===== config.mk =====
export PLATFORM = ihp-sg13g2
export DESIGN_NAME = am2910_seq_datapath
export DESIGN_NICKNAME = d
export VERILOG_FILES = /design/src/rtl/am2910_seq_datapath.sv
export SDC_FILE = /design/constraint.sdc
export NUM_CORES = 1
export LEC_CHECK = 0
export BUFFER_PORTS_ARGS = -buffer_cell sg13g2_buf_2
export CORE_ASPECT_RATIO = 1.5
export CORE_MARGIN = 25
export CORE_UTILIZATION = 40
export DETAILED_ROUTE_END_ITERATION = 12
export PLACE_DENSITY = 0.66
export SYNTH_ARGS = -nofsm -noshare
export SYNTH_HDL_FRONTEND = slang
export SYNTH_SLANG_ARGS = --single-unit

===== constraint.sdc =====
create_clock -name clk -period 1.92 [get_ports clk]
set_clock_uncertainty 0.15 [all_clocks]
set_input_delay 0.288 -clock clk [delete_from_list [all_inputs] [get_ports clk]]
set_output_delay 0.288 -clock clk [all_outputs]
set_load 0.02 [all_outputs]

===== src/rtl/am2910_seq_datapath.sv =====
// Am2910-style sequencer datapath: uPC, register/counter R, LIFO return stack
// and the combinational next-address (Y) multiplexer.
module am2910_seq_datapath #(
  parameter int unsigned ADDR_W = 12,
  parameter int unsigned DEPTH  = 5
) (
  input  logic              clk,
  input  logic              rst,
  input  logic [1:0]        stack_op,
  input  logic [1:0]        rc_op,
  input  logic [1:0]        y_mux_sel,
  input  logic              y_zero,
  input  logic              ci,
  input  logic [ADDR_W-1:0] d,
  output logic [ADDR_W-1:0] y,
  output logic [ADDR_W-1:0] upc,
  output logic [ADDR_W-1:0] tos,
  output logic [3:0]        sp,
  output logic              rc_is_zero,
  output logic              full_n
);

  localparam logic [3:0] DepthSp = 4'(DEPTH);

  typedef enum logic [1:0] {StkHold = 2'b00, StkPush = 2'b01, StkPop = 2'b10, StkClr = 2'b11} stk_op_e;
  typedef enum logic [1:0] {RcHold = 2'b00, RcLoad = 2'b01, RcDec = 2'b10, RcRsvd = 2'b11} rc_op_e;

  logic [ADDR_W-1:0] upc_q, upc_d;
  logic [ADDR_W-1:0] r_q, r_d;
  logic [3:0]        sp_q, sp_d;
  logic [ADDR_W-1:0] stk_q [DEPTH];
  logic              stk_we;
  logic [3:0]        stk_widx;

  // Top of stack: entry sp-1, or zero when the stack is empty.
  always_comb begin
    tos = '0;
    for (int i = 0; i < int'(DEPTH); i++) begin
      if (sp_q == 4'(i + 1)) tos = stk_q[i];
    end
  end

  // Next-address multiplexer; y_zero overrides the select.
  always_comb begin
    y = '0;
    if (!y_zero) begin
      unique case (y_mux_sel)
        2'b00:   y = upc_q;
        2'b01:   y = d;
        2'b10:   y = r_q;
        default: y = tos;
      endcase
    end
  end

  // uPC incrementer: next uPC is Y plus carry-in, wrapping at ADDR_W bits.
  always_comb begin
    upc_d = y + {{(ADDR_W - 1){1'b0}}, ci};
  end

  // Register/counter next state; the reserved code behaves as HOLD.
  always_comb begin
    r_d = r_q;
    unique case (rc_op_e'(rc_op))
      RcLoad:  r_d = d;
      RcDec:   r_d = r_q - {{(ADDR_W - 1){1'b0}}, 1'b1};
      default: r_d = r_q;
    endcase
  end

  // Stack pointer and write-port control. A push on a full stack overwrites
  // the top entry; a pop on an empty stack is ignored.
  always_comb begin
    sp_d     = sp_q;
    stk_we   = 1'b0;
    stk_widx = sp_q;
    unique case (stack_op_e_cast(stack_op))
      StkPush: begin
        stk_we = 1'b1;
        if (sp_q == DepthSp) begin
          stk_widx = DepthSp - 4'd1;
        end else begin
          sp_d = sp_q + 4'd1;
        end
      end
      StkPop: begin
        if (sp_q != 4'd0) sp_d = sp_q - 4'd1;
      end
      StkClr:  sp_d = 4'd0;
      default: sp_d = sp_q;
    endcase
  end

  function automatic stk_op_e stack_op_e_cast(input logic [1:0] op);
    return stk_op_e'(op);
  endfunction

  // Architectural state; reset wins over every op issued in the same cycle.
  always_ff @(posedge clk) begin
    if (rst) begin
      upc_q <= '0;
      r_q   <= '0;
      sp_q  <= 4'd0;
      for (int i = 0; i < int'(DEPTH); i++) stk_q[i] <= '0;
    end else begin
      upc_q <= upc_d;
      r_q   <= r_d;
      sp_q  <= sp_d;
      for (int i = 0; i < int'(DEPTH); i++) begin
        if (stk_we && (stk_widx == 4'(i))) stk_q[i] <= upc_q;
      end
    end
  end

  assign upc        = upc_q;
  assign sp         = sp_q;
  assign rc_is_zero = (r_q == '0);
  assign full_n     = (sp_q != DepthSp);

endmodule


==> reports/metrics.yaml, run 1 <==
run_status:
  status: "finished, violations left"
  violations: "fanout limit, setup timing"
timing:
  fanout_violations: 1
  hold_violations: 0
  grt_setup_unrepaired: "true"
  setup_viol: 2
  slew_viol_final: 0
  relSlewSlack_pct: 84.9
  fin_ws_ns: -0.0297
  worst_pin_slew_ns: 0.378
  period_needed_ns: 1.95
  min_period_over_period_pct: 102
  fmax_ghz: 0.513
die:
  initial_utilization_pct: 40.7
  tap_cells: 0
  fp-row-count: 50
  dieArea_um2: 42900
  die_x_um: 178
  die_y_um: 242
  core-area_um2: 24000
  io_pins: 64
clocking:
  clk_latency_ns: 0.30
  clock-sinks: 88
  clkSlewWorstSetupHoldPaths_ns: 0.03
  cts_buffers: 17
  hold_buffers: 0
  root_buffer: "buf_8"
  cts_tree: "built"
  cts_buffer_depth: 2
  htree_levels: 4
hold_path:
  hp-class: "in -> reg"
pwr:
  swShare_pct: 18.8
  leakage_nw: 767
  combPwrFrac_pct: 9.8
  p_sw_uw: 923
  powerDensity_nw_per_um2: 378
  seq_power_share_pct: 52.1
  p_int_mw: 3.99
  pwr-share-clk_pct: 38.2
  vdd_ir_drop_max_mv: 2.89
drt:
  dr.pass1.iters: 4
  wl_metal2_um: 14100
  drt_iter0_markers: 583
  route.detailed.drc: 0
  routed_wl_um: 26000
  wl_metal3_um: 9770
  via_count: 5868
  wire_per_inst_um: 27.9
  viasPerCell: 6.30
  ant_nets: 0
  routed-wl-metal4_um: 2180
layout:
  final_cells: 932
  final_common_cell: "buf_1"
  drive_gt1_share_pct: 16.1
  register_area_um2: 4320
  diodes: 0
  final_nets: 948
  area_delta_synth_final_pct: 32.9
  final_area_um2: 13000
  multi_input_area_um2: 4860
  final_cell_mix: "buf_1 (122), tiehi (88), dfrbpq_1 (84), o21ai_1 (82), nand3_1 (73)"
  fillers: 1388
run:
  maxCapViolCount: 0
synthesis:
  synth_cell_types: 35
  syn_area_um2: 9790
  synth_ff_type: "dfrbpq_1"
  avgSynthCellArea_um2: 14.9
  yosys_warnings: 1
  seq_area_frac_synth_pct: 44.1
  synth_seq_cells: 88
  synth_cells: 655
global_route:
  antenna_found_initial: 0
  grtUsageTotal_pct: 8.10
  grt_pass1_wl_um: 38400
  grt_max_degree: 17
  first_global_vias: 5380
  grt_overflow: 0
worst_setup_path:
  path_max_fanout: 8
  critPathMaxStageDelay_ns: 0.19
  cp.required_ns: 1.48
  critPathSlowestCell: "dfrbpq_2"
  start_kind: "flop"
  cpMostUsedCell: "buf_8"
  cp-end-kind: "output pin"
  crit_arrival_ns: 1.51
  crit_chain: "buf_8 -> buf_8 -> nor2b_2 -> buf_1 -> a22oi_1 -> o21ai_1 -> o21ai_1 -> buf_1 -> nor2_2 -> buf_8"
  critPathKind: "reg -> out"
placed_design:
  post_dp_cell_area_um2: 11200
  globalplace.congestion: 0.518
  hpwl_um: 20300
  numPortBuffers: 63
  dp.cells: 841
final cells by class:
type / count / area share, %
clock buffers: 17 / 5.76
clock inverters: 8 / 0.335
inverters: 22 / 0.949
multi-input cells: 485 / 37.3
flip-flops and latches: 88 / 33.2
tie cells: 88 / 4.91
repair buffers: 224 / 17.5
metal layers:
layer / track usage [%] / share of wire, % / vias to the layer above
Metal3: 10.6 / 38 / 322
Metal5: 0 / 0 / -
Metal1: - / - / 2827
Metal4: 0.241 / 8.4 / 0
Metal2: 22.9 / 54 / 2719
metrics by stage:
stage               hold WS (ns)  power, mW  setup TNS (ns)  worst slack (ns)  util (%)
floorplan                  0.115       2.85               0             0.156         -
global placement           0.126       2.97               0            0.0725      46.6
detailed placement         0.133       2.98               0            0.0498      46.6
CTS                     0.000961       4.90         -0.0593           -0.0121      51.9
global route            0.000643       5.06          -0.990            -0.146      54.1
finish                    0.0323       4.92         -0.0344           -0.0297      54.1
Yosys cell counts, types with 5 or more instances:
cell type,n,area [um2]
mux2_1,22,399
xnor2_1,5,72.6
nor2b_1,11,99.8
nand2_1,69,501
a21o_1,8,102
nor4_1,6,65.3
nand3b_1,15,191
and2_1,15,136
a221oi_1,9,131
nor2_1,45,327
inv_1,22,120
o21ai_1,82,744
buf_1,40,290
dfrbpq_1,88,4310
a22oi_1,14,152
nand3_1,73,662
nor3_1,6,54.4
nand2b_1,19,172
or3_1,5,63.5
and3_1,5,63.5
buf_8,6,142
buf_2,10,90.7
a21oi_1,51,463
timing repair:
item,4_1_cts,5_1_grt
setup buffers,50,33
pin swaps,11,35
endpoints found under the setup margin,13,25
gates resized for setup,26,51
flip-flops by register name (all words and copies together), names as in the netlist:
name	cells
sp	4
r_q	12
upc	12
stk_q	60
power by group through the flow:
stage          sequential, mW  combinational [mW]  clock, mW
2_1_floorplan            2.57               0.273          0
3_3_place_gp             2.58               0.387          0
3_5_place_dp             2.58               0.395          0
4_1_cts                  2.56               0.436       1.90
5_1_grt                  2.56               0.523       1.98
6_report                 2.56               0.480       1.88
worst max-delay path, delay by kind of cell, from the launching register on:
kind | cells | cell delay [ns]
flip-flops | 1 | 0.19
AO/OA/AOI/OAI | 3 | 0.36
buffers and inverters | 5 | 0.44
AND/OR/NAND/NOR | 2 | 0.21
path summary, 6_finish.rpt:
check,start,to,slack (ns),depth (start not counted)
setup reg to reg,sp[1]$_SDFFE_PP0P_,upc[6]$_SDFF_PP0_,0.02,12
hold / removal,d[11],r_q[11]$_SDFFE_PP0P_,0.03,3
hold reg to reg,stk_q[0][39]$_DFFE_PP_,stk_q[0][39]$_DFFE_PP_,0.14,2
setup / recovery,sp[1]$_SDFFE_PP0P_,y[8],-0.03,10
cell families (layout without fill, tap and decap cells):
group	count (synthesis)	after routing	synth area share, %
mux	25	25	5.25
other cells	1	88	0.0742
buf+inv	81	271	7.01
flops	88	88	44.1
compound gates	164	164	16.3
xor+xnor	9	9	1.34
simple gates	287	287	26.0
(Power assumes the default switching activity.)
==> inputs of run 2 (changes only) <==
--- a/config.mk
+++ b/config.mk
@@ -7,4 +7,5 @@
 export LEC_CHECK = 0
 export BUFFER_PORTS_ARGS = -buffer_cell sg13g2_buf_2
+export CAP_MARGIN = 40
 export CORE_ASPECT_RATIO = 1.5
 export CORE_MARGIN = 25
@@ -12,4 +13,5 @@
 export DETAILED_ROUTE_END_ITERATION = 12
 export PLACE_DENSITY = 0.66
+export RECOVER_POWER = 100
 export SYNTH_ARGS = -nofsm -noshare
 export SYNTH_HDL_FRONTEND = slang
==> constraint.sdc (replaced) <==
create_clock -name clk -period 1.92 [get_ports clk]
set_clock_uncertainty 0.15 [all_clocks]
set_input_delay 0.384 -clock clk [delete_from_list [all_inputs] [get_ports clk]]
set_output_delay 0.384 -clock clk [all_outputs]
set_load 0.02 [all_outputs]
==> run 2 against run 1 <==
  * Global-route usage grew 0.35 points
  * Via count up 0.99%
  * Clock power about the same
  * Total power grew 0.27%
  * Sequential power about the same
  * The run still ends with fanout limit, setup timing unresolved
  * Highest routed layer is now Metal5
  * Largest power group unchanged
==> reports/metrics.yaml, run 2 (synthesized netlist as in run 1, its figures left out) <==
timing:
  setup_viol: 19  # +17
  worst_pin_slew_ns: 0.529  # +0.151 ns
  min_period_over_period_pct: 106  # +4.3 points
  grt_setup_unrepaired: "true"
  fin_ws_ns: -0.111  # -0.0816 ns
  relSlewSlack_pct: 78.9  # -6.0 points
  holdWs_ns: 0.136  # +0.103 ns
  fmax_ghz: 0.492  # -4.0%
  period_needed_ns: 2.03  # +0.0816 ns
  fanout_violations: 1  # unchanged
  slew_viol_final: 0  # unchanged
  hold_violations: 0  # unchanged
worst_setup_path:
  crit_chain: "buf_8 -> buf_8 -> nor2b_2 -> buf_8 -> nand3_1 -> and3_2 -> a21oi_2 -> buf_2 -> and2_2 -> buf_8"
  path_max_fanout: 7  # -1
  crit_family: "buffers and inverters"
  cp.required_ns: 1.39  # -0.09 ns
  critPathKind: "reg -> out"
  cp-end-kind: "output pin"
  critPathBufInv: 5  # unchanged
  cpMostUsedCell: "buf_8"
  crit_arrival_ns: 1.50  # about the same
  start_kind: "flop"
  critPathSlowestCell: "dfrbpq_2"
  critPathMaxStageDelay_ns: 0.22  # +0.03 ns
die:
  die_y_um: 242  # unchanged
  tap_cells: 0  # unchanged
  core-area_um2: 24000  # unchanged
  fp-row-count: 50  # unchanged
  die_x_um: 178  # unchanged
  io_pins: 64  # unchanged
  initial_utilization_pct: 40.7  # unchanged
  dieArea_um2: 42900  # unchanged
clocking:
  clkSlewWorstSetupHoldPaths_ns: 0.03  # about the same
  root_buffer: "buf_8"
  htree_levels: 4  # unchanged
  clock-sinks: 88  # unchanged
  hold_buffers: 0  # unchanged
  cts_buffer_depth: 2  # unchanged
  clk_latency_ns: 0.30  # about the same
  cts_tree: "built"
  cts_buffers: 17  # unchanged
pwr:
  powerDensity_nw_per_um2: 370  # -2.3%
  vdd_ir_drop_max_mv: 3.62  # +25%
  leakage_nw: 754  # -1.7%
  total_power_mw: 4.93  # +0.27%
drt:
  viasPerCell: 6.24  # -0.82%
  wl_metal2_um: 14200  # +0.95%
  route.detailed.drc: 0  # unchanged
  dr.pass1.iters: 5  # +1
  wl_metal3_um: 10100  # +3.5%
  via_count: 5926  # +0.99%
  routed_wl_um: 26800  # +3.1%
  drt_iter0_markers: 507  # -13%
  routed-wl-metal4_um: 2470  # +14%
  ant_nets: 0  # unchanged
  wire_per_inst_um: 28.3  # +1.3%
global_route:
  antenna_found_initial: 0  # unchanged
  grt_pass1_wl_um: 40100  # +4.3%
  first_global_vias: 5564  # +3.4%
  grt_overflow: 0  # unchanged
  grtUsageTotal_pct: 8.44  # +0.35 points
  grt_max_degree: 17  # unchanged
layout:
  multi_input_area_um2: 4870  # +0.34%
  fillers: 1349  # -2.8%
  final_cell_mix: "buf_1 (129), tiehi (88), dfrbpq_1 (84), o21ai_1 (82), nand3_1 (73)"
  final_nets: 965  # +1.8%
  regMostFlops: "stk_q"
  final_cells: 949  # +1.8%
  final_common_cell: "buf_1"
  diodes: 0  # unchanged
  register_area_um2: 4320  # unchanged
  largest_reg_flops: 60  # unchanged
  drive_gt1_share_pct: 17.4  # +1.3 points
  area_delta_synth_final_pct: 36.3
run:
  maxCapViolCount: 0  # unchanged
hold_path:
  hp-class: "in -> reg"
placed_design:
  hpwl_um: 20800  # +2.5%
  dp.cells: 856  # +1.8%
  numPortBuffers: 63  # unchanged
  globalplace.congestion: 0.521  # +0.48%
run_status:
  status: "finished, violations left"
  violations: "fanout limit, setup timing"
## run 2: routing by layer
layer   share of wire [%]  vias up  GRT usage, %
Metal4                9.2        7         0.659
Metal3                 38      318          11.2
Metal5               0.17        -             0
Metal1                  -     2853             -
Metal2                 53     2748          23.4
## run 2: area by class of cell
class	count	share of cell area, %
clock buffers	17	5.62
multi-input cells	485	36.5
inverters	22	1.01
repair buffers	241	19.4
tie cells	88	4.79
clock inverters	8	0.326
flip-flops and latches	88	32.4
## run 2: report_power, final
part	internal, mW	switching [mW]	total (mW)
Sequential	2.53	0.0328	2.56
Combinational	0.217	0.280	0.497
Clock	1.26	0.613	1.87
## run 2: path summary, 6_finish.rpt
kind	from	to	slack (ns)	cells past startpoint
worst max-delay path	sp[1]$_SDFFE_PP0P_	y[4]	-0.11	10
worst min-delay path	d[3]	r_q[3]$_SDFFE_PP0P_	0.14	3
worst max register to register	sp[0]$_SDFFE_PP0P_	upc[11]$_SDFF_PP0_	-0.10	13
worst min register to register	stk_q[0][2]$_DFFE_PP_	stk_q[0][2]$_DFFE_PP_	0.14	2
## run 2: through the flow
stage	util (%)	area (um2)	worst slack [ns]	setup TNS (ns)
after global routing	55.5	13300	-0.207	-3.52
final	55.5	13300	-0.111	-1.22
after CTS	53.7	12900	-0.0941	-0.925
after detailed placement	47.4	11400	-0.0511	-0.0761
after floorplan	-	10400	0.125	0
after global placement	47.4	11400	-0.0188	-0.0188
## run 2: repair_timing
action / 4_1_cts / 5_1_grt
pin swaps: 29 / 29
setup buffers: 66 / 33
hold endpoints to repair: 0 / 0
resized for setup: 55 / 40
endpoints found under the setup margin: 26 / 30
## run 2: worst reg2reg max path: cells and delay by family (launching register included)
family | cells | stage delay (ns)
compound gates | 4 | 0.58
buf+inv | 6 | 0.56
flops | 1 | 0.19
simple gates | 3 | 0.41
